==> config.mk <==
export PLATFORM = asap7
export DESIGN_NAME = fold_sequencer
export DESIGN_NICKNAME = d
export VERILOG_FILES = /design/src/rtl/hdc_ctrl_pkg.sv /design/src/rtl/fold_sequencer.sv
export SDC_FILE = /design/constraint.sdc
export NUM_CORES = 1
export LEC_CHECK = 0
export BUFFER_PORTS_ARGS = -buffer_cell BUFx2_ASAP7_75t_R
export CORE_MARGIN = 1
export CORE_UTILIZATION = 54
export CORNER = BC
export CTS_CLUSTER_DIAMETER = 15
export DETAILED_ROUTE_END_ITERATION = 10
export PLACE_DENSITY = 0.88
export SLEW_MARGIN = 20
export SYNTH_ARGS = -nofsm -noshare
export SYNTH_HDL_FRONTEND = slang
export SYNTH_SLANG_ARGS = --single-unit
==> constraint.sdc <==
# times in ps, capacitances in fF
create_clock -name clk -period 200 [get_ports clk]
set_clock_uncertainty 15 [all_clocks]
set_input_delay 0 -clock clk [delete_from_list [all_inputs] [get_ports clk]]
set_output_delay 0 -clock clk [all_outputs]
set_load 1 [all_outputs]
==> src/rtl/hdc_ctrl_pkg.sv <==
// Shared types for the HDC controller blocks: sequencer state encoding and
// the handshake flags decoded from it.
package hdc_ctrl_pkg;

    typedef enum logic [1:0] {
        IDLE  = 2'd0,
        ISSUE = 2'd1,
        WAIT  = 2'd2
    } fold_state_e;

    typedef struct packed {
        logic fin_ready;
        logic fold_valid;
        logic busy;
    } seq_flags_t;

    // Handshake flags are a pure function of the sequencer state.
    function automatic seq_flags_t decode_flags(input fold_state_e st);
        seq_flags_t f;
        case (st)
            IDLE:    f = '{fin_ready: 1'b1, fold_valid: 1'b0, busy: 1'b0};
            ISSUE:   f = '{fin_ready: 1'b0, fold_valid: 1'b1, busy: 1'b1};
            WAIT:    f = '{fin_ready: 1'b0, fold_valid: 1'b0, busy: 1'b1};
            default: f = '{fin_ready: 1'b1, fold_valid: 1'b0, busy: 1'b0};
        endcase
        return f;
    endfunction

endpackage

==> src/rtl/fold_sequencer.sv <==
// Steps a frame through NUM_FOLDS fold beats, waits for the fused result,
// counts completed frames and flags stray result pulses.
module fold_sequencer
    import hdc_ctrl_pkg::*;
#(
    parameter int NUM_FOLDS       = 1,
    parameter int NUM_FOLDS_WIDTH = 1,
    parameter int FRAME_CNT_WIDTH = 16
) (
    input  logic                       clk,
    input  logic                       rst,
    input  logic                       fin_valid,
    output logic                       fin_ready,
    output logic                       fold_valid,
    input  logic                       fold_ready,
    output logic [NUM_FOLDS_WIDTH-1:0] fold_counter,
    output logic                       done,
    input  logic                       res_valid,
    output logic                       busy,
    output logic [FRAME_CNT_WIDTH-1:0] frame_count,
    output logic                       err
);

    localparam logic [NUM_FOLDS_WIDTH-1:0] LAST_IDX = NUM_FOLDS_WIDTH'(NUM_FOLDS - 1);

    fold_state_e                 state_q, state_d;
    logic [NUM_FOLDS_WIDTH-1:0]  idx_q, idx_d;
    logic [FRAME_CNT_WIDTH-1:0]  frame_cnt_q, frame_cnt_d;
    logic                        err_q, err_d;
    seq_flags_t                  flags_q, flags_d;
    logic [NUM_FOLDS_WIDTH-1:0]  fold_counter_q, fold_counter_d;
    logic                        done_q, done_d;

    // Next-state, index, frame counter and error flag; outputs are
    // precomputed from the next state so every output leaves a flop.
    always_comb begin
        state_d     = state_q;
        idx_d       = idx_q;
        frame_cnt_d = frame_cnt_q;
        err_d       = err_q;
        case (state_q)
            IDLE: begin
                if (fin_valid) begin
                    state_d = ISSUE;
                    idx_d   = '0;
                end else begin
                    state_d = IDLE;
                end
                if (res_valid) begin
                    err_d = 1'b1;
                end else begin
                    err_d = err_q;
                end
            end
            ISSUE: begin
                if (fold_ready) begin
                    if (idx_q == LAST_IDX) begin
                        state_d = WAIT;
                        idx_d   = '0;
                    end else begin
                        idx_d = idx_q + NUM_FOLDS_WIDTH'(1'b1);
                    end
                end else begin
                    idx_d = idx_q;
                end
                if (res_valid) begin
                    err_d = 1'b1;
                end else begin
                    err_d = err_q;
                end
            end
            WAIT: begin
                // A frame still offered here is taken in the following IDLE cycle.
                if (res_valid) begin
                    state_d     = IDLE;
                    frame_cnt_d = frame_cnt_q + FRAME_CNT_WIDTH'(1'b1);
                end else begin
                    state_d = WAIT;
                end
            end
            default: begin
                state_d = IDLE;
                idx_d   = '0;
            end
        endcase

        flags_d        = decode_flags(state_d);
        done_d         = (state_d == ISSUE) && (idx_d == LAST_IDX);
        fold_counter_d = (state_d == ISSUE) ? idx_d : '0;
    end

    // Single state register with synchronous active-low reset.
    always_ff @(posedge clk) begin
        if (!rst) begin
            state_q        <= IDLE;
            idx_q          <= '0;
            frame_cnt_q    <= '0;
            err_q          <= 1'b0;
            flags_q        <= decode_flags(IDLE);
            fold_counter_q <= '0;
            done_q         <= 1'b0;
        end else begin
            state_q        <= state_d;
            idx_q          <= idx_d;
            frame_cnt_q    <= frame_cnt_d;
            err_q          <= err_d;
            flags_q        <= flags_d;
            fold_counter_q <= fold_counter_d;
            done_q         <= done_d;
        end
    end

    assign fin_ready    = flags_q.fin_ready;
    assign fold_valid   = flags_q.fold_valid;
    assign busy         = flags_q.busy;
    assign fold_counter = fold_counter_q;
    assign done         = done_q;
    assign frame_count  = frame_cnt_q;
    assign err          = err_q;

endmodule

==> metrics.yaml, run 1 <==
power_switching_mw: 0.0790
core_um2: 30.3
via_count: 1420
yosys.area.top_type: "DFFHQNx1"
ioPinCount: 27
synth.top_cells.by_area: "DFFHQNx1 42%, INVx1 7.5%, AO21x1 6.0%, AND5x1 4.7%, AND2x2 4.5%"
die_area_um2: 59.2
htreeDepth: 1
drtAntennaViolNets: 0
hold_path.class: "in2reg"
dp_hpwl_um: 235
grt_usage: 0.0755
maxCapViolations: 0
p_clk_frac: 0.325
cts.sinks: 25
p_seq_frac: 0.565
post_cts_resized: 0
post-cts-setup-buffers: 0
comb_power_share: 0.110
globalplace.congestion: 0.494
area_growth_pct: 27.6
vias_per_cell: 6.17
synthTopCellsByCount: "30 x INVx1, 25 x DFFHQNx1, 12 x AO21x1"
worst_slew_pin_slew_ps: 46.6
rows: 20
routed_wl_um: 345
cts_made_buffers: 3
yosysMostFrequentCell: "INVx1"
synth_area_um2: 17.5
synth_top_flop_cell: "DFFHQNx1"
initial_utilization: 0.577
grt_overflow: 0
crit_fanout: 10
status: "finished clean"
intPower_mw: 0.268
first_global_vias: 1400
placed_cell_area_um2: 20.7
cts_buffer_depth: 2
dieHeight_um: 7.69
slew_violations: 0
cts_tree: "built"
grt_max_degree: 19
drt_iter0_markers: 52
finalSetupTns_ps: 0
crit_type: "reg2reg"
dieWidth_um: 7.69
firstDrtPassIters: 3
clk_pin_slew_ps: 31
cp.arrival_ps: 202
synthCells: 142
yosys_register_bits: 25
reg2regPathDepth: 4
async_flop_share: 0
p_leak_nw: 13.9
wl_per_cell_um: 1.50
avgSynthCellArea_um2: 0.123
hold_violations: 0
synth_nets: 147
slew-limit-headroom: 0.854
yosys_warnings: 1
max_freq_mhz: 5250
min_period_over_period: 0.952
irDropWorstVdd_uv: 10300
grt_pass1_wl_um: 586
clk_latency_ps: 37
worstSetupEndpointType: "flop"
required_ps: 211
synth_top_area_frac: 0.416
synth.distinct_cells: 28
drc_errors: 0
layout-drive-gt1-share: 0.400
clockRootBuffer: "BUFx2"
p_per_area_mw_per_mm2: 15500
fin_crit_ps: 190
min_path_cells: 5
n_antenna_cell: 0
design_area_um2: 22.3
swShare: 0.228
grt_setup_unrepaired: "false"
setup_viol: 0
startpoint_type: "flop"
fin_nets: 196
yosysSeqAreaShare: 0.416
io_buffers: 26
## worst paths after layout
| kind | start | to | slack [ps] |
|---|---|---|---|
| setup / recovery | frame_count[1]$_SDFFE_PN0P_ | frame_count[10]$_SDFFE_PN0P_ | 10 |
| hold / removal | fin_valid | done$_SDFF_PN0_ | 7 |
| setup reg to reg | frame_count[1]$_SDFFE_PN0P_ | frame_count[10]$_SDFFE_PN0P_ | 10 |
| hold reg to reg | frame_count[0]$_SDFFE_PN0P_ | frame_count[0]$_SDFFE_PN0P_ | 37 |
## cells by family after synthesis
family                    after synthesis  share of synthesized area
buffers and inverters                  36                      0.105
and+or+nand+nor                        57                      0.327
xor gates and xnor gates                3                     0.0275
AOI/OAI and AO/OA                      21                      0.124
DFF                                    25                      0.416
## final cells by class
cell class                      instances  area (um^2)
Inverter                               31         1.37
Clock buffer                            4        0.452
Multi-Input combinational cell         81         8.38
Timing Repair Buffer                   49         3.67
Sequential cell                        25         7.29
Tap cell                               40         1.17
Fill cell                             152         7.99
## metrics by stage
step	instances	worst slack, ps	utilization	power [mW]	hold WS (ps)
final	230	9.53	0.737	0.347	6.57
after global routing	230	5.78	0.737	0.355	5.41
after CTS	230	10.7	0.737	0.347	4.48
after detailed placement	210	12.3	0.683	0.234	10.1
after global placement	210	15.6	0.683	0.233	9.62
after floorplan	142	12.6	-	0.223	-11.7
## layer usage
metal / wire length [um] / GRT usage
M2: 120 / 0.151
M4: 32 / 0.0226
M5: 16 / 0.0346
M7: 0 / 0
M3: 175 / 0.158
M6: 0 / 0
## power by group through the flow
stage	Sequential, mW	Combinational [mW]	Clock (mW)
floorplan	0.204	0.0193	0
global placement	0.203	0.0301	0
detailed placement	0.203	0.0304	0
CTS	0.196	0.0376	0.113
global route	0.196	0.0399	0.119
finish	0.196	0.0380	0.113
## worst max-delay path: stages, from the launching register on
cell	delay (ps)
DFFHQNx1	43
OR2x2	18
OR5x1	51
OR5x1	39
AOI221x1	12
## flip-flops by register name, summed over array words and instances (netlist names)
name          cells
busy              1
fin_ready         1
err               1
fold_valid        1
frame_count      16
fold_counter      1
done              1
idx_q             1
state_q           2
## placed cells by master, fill, tap and decap left out
master,count
AO21x1,12
AND5x2,1
NAND2x1,5
OR3x2,1
INVx2,1
OAI21x1,3
XNOR2x2,2
INVx1,30
AND3x1,6
BUFx3,7
OA21x2,1
BUFx12,1
NOR3x1,1
OR4x1,6
DFFHQNx1,25
OR5x1,4
AOI21x1,1
OR4x2,1
AOI221x1,1
AND5x1,7
NOR2x1,6
AND2x2,9
AND4x1,1
XOR2x2,1
BUFx2,45
OA211x2,3
OR3x1,6
OR2x2,3
## repair_timing
item                                   CTS  global route
endpoints found under the hold margin   25             0
setup endpoints to repair                0             0
hold buffers                            16             0
(Power assumes the default switching activity.)
==> run 2, diff against run 1 <==
--- a/config.mk
+++ b/config.mk
@@ -7,11 +7,11 @@
 export LEC_CHECK = 0
 export BUFFER_PORTS_ARGS = -buffer_cell BUFx2_ASAP7_75t_R
 export CORE_MARGIN = 1
-export CORE_UTILIZATION = 54
+export CORE_UTILIZATION = 55
 export CORNER = BC
 export CTS_CLUSTER_DIAMETER = 15
 export DETAILED_ROUTE_END_ITERATION = 10
-export PLACE_DENSITY = 0.88
+export PLACE_DENSITY = 0.9
 export SLEW_MARGIN = 20
 export SYNTH_ARGS = -nofsm -noshare
 export SYNTH_HDL_FRONTEND = slang
==> constraint.sdc (replaced) <==
# times in ps, capacitances in fF
create_clock -name clk -period 240 [get_ports clk]
set_clock_uncertainty 15 [all_clocks]
set_input_delay 0 -clock clk [delete_from_list [all_inputs] [get_ports clk]]
set_output_delay 0 -clock clk [all_outputs]
set_load 1 [all_outputs]
==> run 2 against run 1 <==
Net effect: register-to-register slack improved by 26 ps; sequential power decreased by 16%; sequential share of layout area increased by 1.3 points; global-route usage decreased by 0.58 points; die area decreased by 1.3%; first-iteration DRC count decreased by 19%; power decreased by 25%; fmax decreased by 6.8%.
==> metrics.yaml, run 2 (synthesis results as in run 1) <==
status: "finished clean"
io_buffers: 26  # unchanged
irDropWorstVdd_uv: 8320  # -19%
max_freq_mhz: 4890  # -6.8%
cp-startpoint: "frame_count[2]$_SDFFE_PN0P_"
cp.arrival_ps: 214  # +12 ps
reg2regPathDepth: 4  # unchanged
post_cts_resized: 0  # unchanged
crit_fanout: 10  # unchanged
min_period_over_period: 0.851  # -0.101
grt_max_degree: 18  # -1
fillers: 148  # -2.6%
die_area_um2: 58.4  # -1.3%
clk_latency_ps: 37  # about the same
first_global_vias: 1309  # -6.5%
post-cts-setup-buffers: 0  # unchanged
dieWidth_um: 7.64  # -0.68%
mostFrequentLayoutCell: "BUFx2"
final_cell_mix: "45 x BUFx2, 30 x INVx1, 25 x DFFHQNx1"
hold_violations: 0  # unchanged
core_um2: 30.3  # unchanged
min_path_cells: 5  # unchanged
firstDrtPassIters: 2  # -1
dp_hpwl_um: 223  # -5.2%
cp-endpoint: "frame_count[10]$_SDFFE_PN0P_"
holdBufCountCts: 15  # -1
fin_nets: 188  # -4.1%
drt_iter0_markers: 42  # -19%
reg2reg_slack_ps: 36  # +26 ps
worst_slew_pin_slew_ps: 55.8  # +9.14 ps
r2r-end: "frame_count[10]$_SDFFE_PN0P_"
rows: 20  # unchanged
required_ps: 249  # +38 ps
slew-limit-headroom: 0.826  # -0.0286
grt_overflow: 0  # unchanged
largest_register_ffs: 16  # unchanged
layout-drive-gt1-share: 0.374  # -0.0264
via_count: 1400  # -1.4%
slew_violations: 0  # unchanged
multi_input_area_um2: 8.38  # unchanged
globalplace.congestion: 0.474  # -4.1%
hold_path.class: "in2reg"
regArea_um2: 7.29  # unchanged
grt_setup_unrepaired: "false"
cts_buffer_depth: 2  # unchanged
ioPinCount: 27  # unchanged
clk_pin_slew_ps: 31  # about the same
cts_tree: "built"
dieHeight_um: 7.64  # -0.68%
initial_utilization: 0.577  # unchanged
maxCapViolations: 0  # unchanged
crit_type: "reg2reg"
htreeDepth: 1  # unchanged
timing.rr.start: "frame_count[2]$_SDFFE_PN0P_"
routed_wl_um: 320  # -7.2%
cts_made_buffers: 3  # unchanged
stdcell_count: 222  # -3.5%
area_growth_pct: 22.7
p_per_area_mw_per_mm2: 12100  # -22%
wl_per_cell_um: 1.44  # -3.9%
n_antenna_cell: 0  # unchanged
fin_crit_ps: 204  # +13.9 ps
startpoint_type: "flop"
vias_per_cell: 6.31  # +2.1%
grt_usage: 0.0696  # -0.00583
clockRootBuffer: "BUFx2"
dp.cells: 203  # -3.3%
finalSetupTns_ps: 0  # unchanged
setup_viol: 0  # unchanged
cts.sinks: 25  # unchanged
drtAntennaViolNets: 0  # unchanged
grt_pass1_wl_um: 541  # -7.7%
drc_errors: 0  # unchanged
p_leak_nw: 12.8  # -8.1%
worstSetupEndpointType: "flop"
run 2: how the worst min path moves through the flow:
stage,start,endpoint,slack [ps]
4_1_cts,fold_ready,done$_SDFF_PN0_,4
6_report,fold_ready,done$_SDFF_PN0_,5
3_5_place_dp,fold_ready,fold_counter$_SDFF_PN0_,11
5_1_grt,fold_ready,done$_SDFF_PN0_,4
3_3_place_gp,fold_ready,fold_counter$_SDFF_PN0_,10
2_1_floorplan,rst,frame_count[10]$_SDFFE_PN0P_,-12
run 2: layout make-up:
cell class	instances	area share
multi-input combinational	81	0.390
sequential	25	0.339
timing repair buffer	41	0.139
inverter	31	0.0638
tap	40	0.0543
clock buffer	4	0.0136
run 2: routing by layer:
metal  vias to the layer above  track usage  wire [um]
M1                         561            -          -
M2                         732        0.139        114
M3                          85        0.144        158
M4                          22       0.0212         27
M5                           0       0.0361         19
M6                           0            0          0
M7                           -            0          0
run 2: worst max-delay path, stage by stage, from the launching register on:
cell and delay [ps]:
DFFHQNx1 52, OR2x2 22, OR5x1 52, OR5x1 38
AOI221x1 12
run 2: through the flow:
stage               utilization  total power, mW  setup WS [ps]  hold WS, ps  cell area [um^2]
floorplan                     -            0.186           52.6        -11.7              17.5
global placement          0.663            0.192           41.3         10.0              20.1
detailed placement        0.663            0.193           38.1         11.4              20.1
CTS                       0.709            0.262           38.1         3.55              21.5
global route              0.709            0.268           30.8         3.85              21.5
finish                    0.709            0.261           35.7         5.10              21.5
run 2: where the power goes:
group	switching (mW)	internal, mW	total, mW
Clock	0.0464	0.0224	0.0689
Combinational	0.0132	0.0143	0.0275
Sequential	0.00326	0.161	0.164
Total	0.0629	0.198	0.261
==> run 3, diff against run 2 <==
--- a/config.mk
+++ b/config.mk
@@ -6,12 +6,13 @@
 export NUM_CORES = 1
 export LEC_CHECK = 0
 export BUFFER_PORTS_ARGS = -buffer_cell BUFx2_ASAP7_75t_R
+export CAP_MARGIN = 40
 export CORE_MARGIN = 1
-export CORE_UTILIZATION = 55
+export CORE_UTILIZATION = 54
 export CORNER = BC
 export CTS_CLUSTER_DIAMETER = 15
 export DETAILED_ROUTE_END_ITERATION = 10
-export PLACE_DENSITY = 0.9
+export PLACE_DENSITY = 0.88
 export SLEW_MARGIN = 20
 export SYNTH_ARGS = -nofsm -noshare
 export SYNTH_HDL_FRONTEND = slang
==> constraint.sdc (replaced) <==
# times in ps, capacitances in fF
create_clock -name clk -period 210 [get_ports clk]
set_clock_uncertainty 15 [all_clocks]
set_input_delay 0 -clock clk [delete_from_list [all_inputs] [get_ports clk]]
set_output_delay 0 -clock clk [all_outputs]
set_load 1 [all_outputs]
==> run 3 against run 2 <==
Net effect: final area rose by 2.8%; count of clock-buffer cells in the layout did not move; core utilization rose by 2.0 points; final cell count rose by 2.3%; sequential cell count did not move; hold slack got worse by 0.56 ps; critical endpoint unchanged; largest power group unchanged.
==> metrics.yaml, run 3 (synthesis results as in run 1) <==
startpoint_type: "flop"
cts_buffer_depth: 2  # unchanged
dieHeight_um: 7.69  # +0.68%
whs_ps: 4.54  # -0.562 ps
clockRootBuffer: "BUFx2"
clk_latency_ps: 36  # about the same
clk_pin_slew_ps: 30  # about the same
slew_violations: 0  # unchanged
power_mw: 0.327  # +25%
grt_pass1_wl_um: 554  # +2.4%
firstDrtPassIters: 2  # unchanged
dp_hpwl_um: 227  # +2.2%
largest_register_ffs: 16  # unchanged
cts.sinks: 25  # unchanged
worst_slew_pin_slew_ps: 48.2  # -7.55 ps
critPathSlowestCell: "OR5x1"
first_global_vias: 1323  # +1.1%
setup_viol: 0  # unchanged
max_freq_mhz: 5200  # +6.3%
fin_nets: 193  # +2.7%
io_buffers: 26  # unchanged
rows: 20  # unchanged
crit_type: "reg2reg"
die_area_um2: 59.2  # +1.4%
irDropWorstVdd_uv: 9270  # +11%
initial_utilization: 0.577  # unchanged
slew-limit-headroom: 0.849  # +0.0236
cp_slowest_stage_delay_ps: 52  # about the same
post_cts_resized: 0  # unchanged
grt_setup_unrepaired: "false"
vias_per_cell: 5.89  # -6.5%
required_ps: 220  # -29 ps
ioPinCount: 27  # unchanged
layout-drive-gt1-share: 0.390  # +0.0167
finalSetupTns_ps: 0  # unchanged
p_leak_nw: 13.7  # +6.9%
fin_crit_ps: 192  # -12.1 ps
drc_errors: 0  # unchanged
wl_per_cell_um: 1.42  # -1.6%
n_antenna_cell: 0  # unchanged
crit_fanout: 10  # unchanged
maxCapViolations: 0  # unchanged
grt_overflow: 0  # unchanged
path_cells: "OR2x2 -> OR5x1 -> OR5x1 -> AOI221x1"
cp_common_cell: "OR5x1"
mostFrequentLayoutCell: "BUFx2"
grt_usage: 0.0706  # +0.00100
cts_tree: "built"
hold_path.class: "in2reg"
area_growth_pct: 26.1
core_um2: 30.3  # unchanged
via_count: 1338  # -4.4%
final_cell_mix: "44 x BUFx2, 30 x INVx1, 25 x DFFHQNx1"
drtAntennaViolNets: 0  # unchanged
globalplace.congestion: 0.485  # +2.2%
drt_iter0_markers: 21  # -50%
htreeDepth: 1  # unchanged
hold_violations: 0  # unchanged
routed_wl_um: 322  # +0.63%
grt_max_degree: 19  # +1
status: "finished clean"
min_period_over_period: 0.915  # +0.0640
dieWidth_um: 7.69  # +0.68%
cts_made_buffers: 3  # unchanged
worstSetupEndpointType: "flop"
cp.arrival_ps: 202  # -12 ps
p_per_area_mw_per_mm2: 14800  # +22%
run 3: final cells by class:
type | instances | area, um^2
clock buffers | 4 | 0.452
repair buffers | 46 | 3.43
fillers | 142 | 8.24
flip-flops and latches | 25 | 7.29
inverters | 31 | 1.37
multi-input cells | 81 | 8.38
well taps | 40 | 1.17
run 3: final timing paths:
kind	to	cells past startpoint	slack [ps]	from
worst min register to register	frame_count[0]$_SDFFE_PN0P_	2	36	frame_count[0]$_SDFFE_PN0P_
worst max register to register	frame_count[10]$_SDFFE_PN0P_	4	18	frame_count[2]$_SDFFE_PN0P_
worst min-delay path	done$_SDFF_PN0_	5	5	fold_ready
worst max-delay path	frame_count[10]$_SDFFE_PN0P_	4	18	frame_count[2]$_SDFFE_PN0P_
run 3: timing repair:
action,in CTS,in global routing
endpoints found under the setup margin,0,0
hold buffers,15,0
setup buffers,0,0
hold endpoints to repair,25,0
run 3: per-stage QoR:
| step | setup slack (ps) | cell area (um^2) | std cells | utilization |
|---|---|---|---|---|
| floorplan | 22.6 | 17.5 | 142 | - |
| global placement | 25.1 | 20.5 | 208 | 0.677 |
| detailed placement | 22.6 | 20.5 | 208 | 0.677 |
| CTS | 17.8 | 22.1 | 227 | 0.728 |
| global route | 12.1 | 22.1 | 227 | 0.728 |
| finish | 17.8 | 22.1 | 227 | 0.728 |
run 3: layer usage:
layer	up-vias	wire length [um]	GRT usage	part of all wire
M1	571	-	-	-
M2	667	121	0.151	0.38
M3	81	157	0.142	0.49
M4	19	26	0.0226	0.081
M5	0	16	0.0274	0.050
M6	0	0	0	0
M7	-	0	0	0
run 3: power breakdown:
group / switching, mW / internal, mW / leakage (nW) / total (mW)
Sequential: 0.00232 / 0.184 / 4.07 / 0.187
Combinational: 0.0169 / 0.0175 / 9.24 / 0.0344
Clock: 0.0538 / 0.0520 / 0.359 / 0.106
run 3: worst max-delay path: cells and delay by family, from the launching register on:
family / cells / cell delay (ps)
DFF: 1 / 42
and+or+nand+nor: 3 / 111
AOI/OAI and AO/OA: 1 / 12
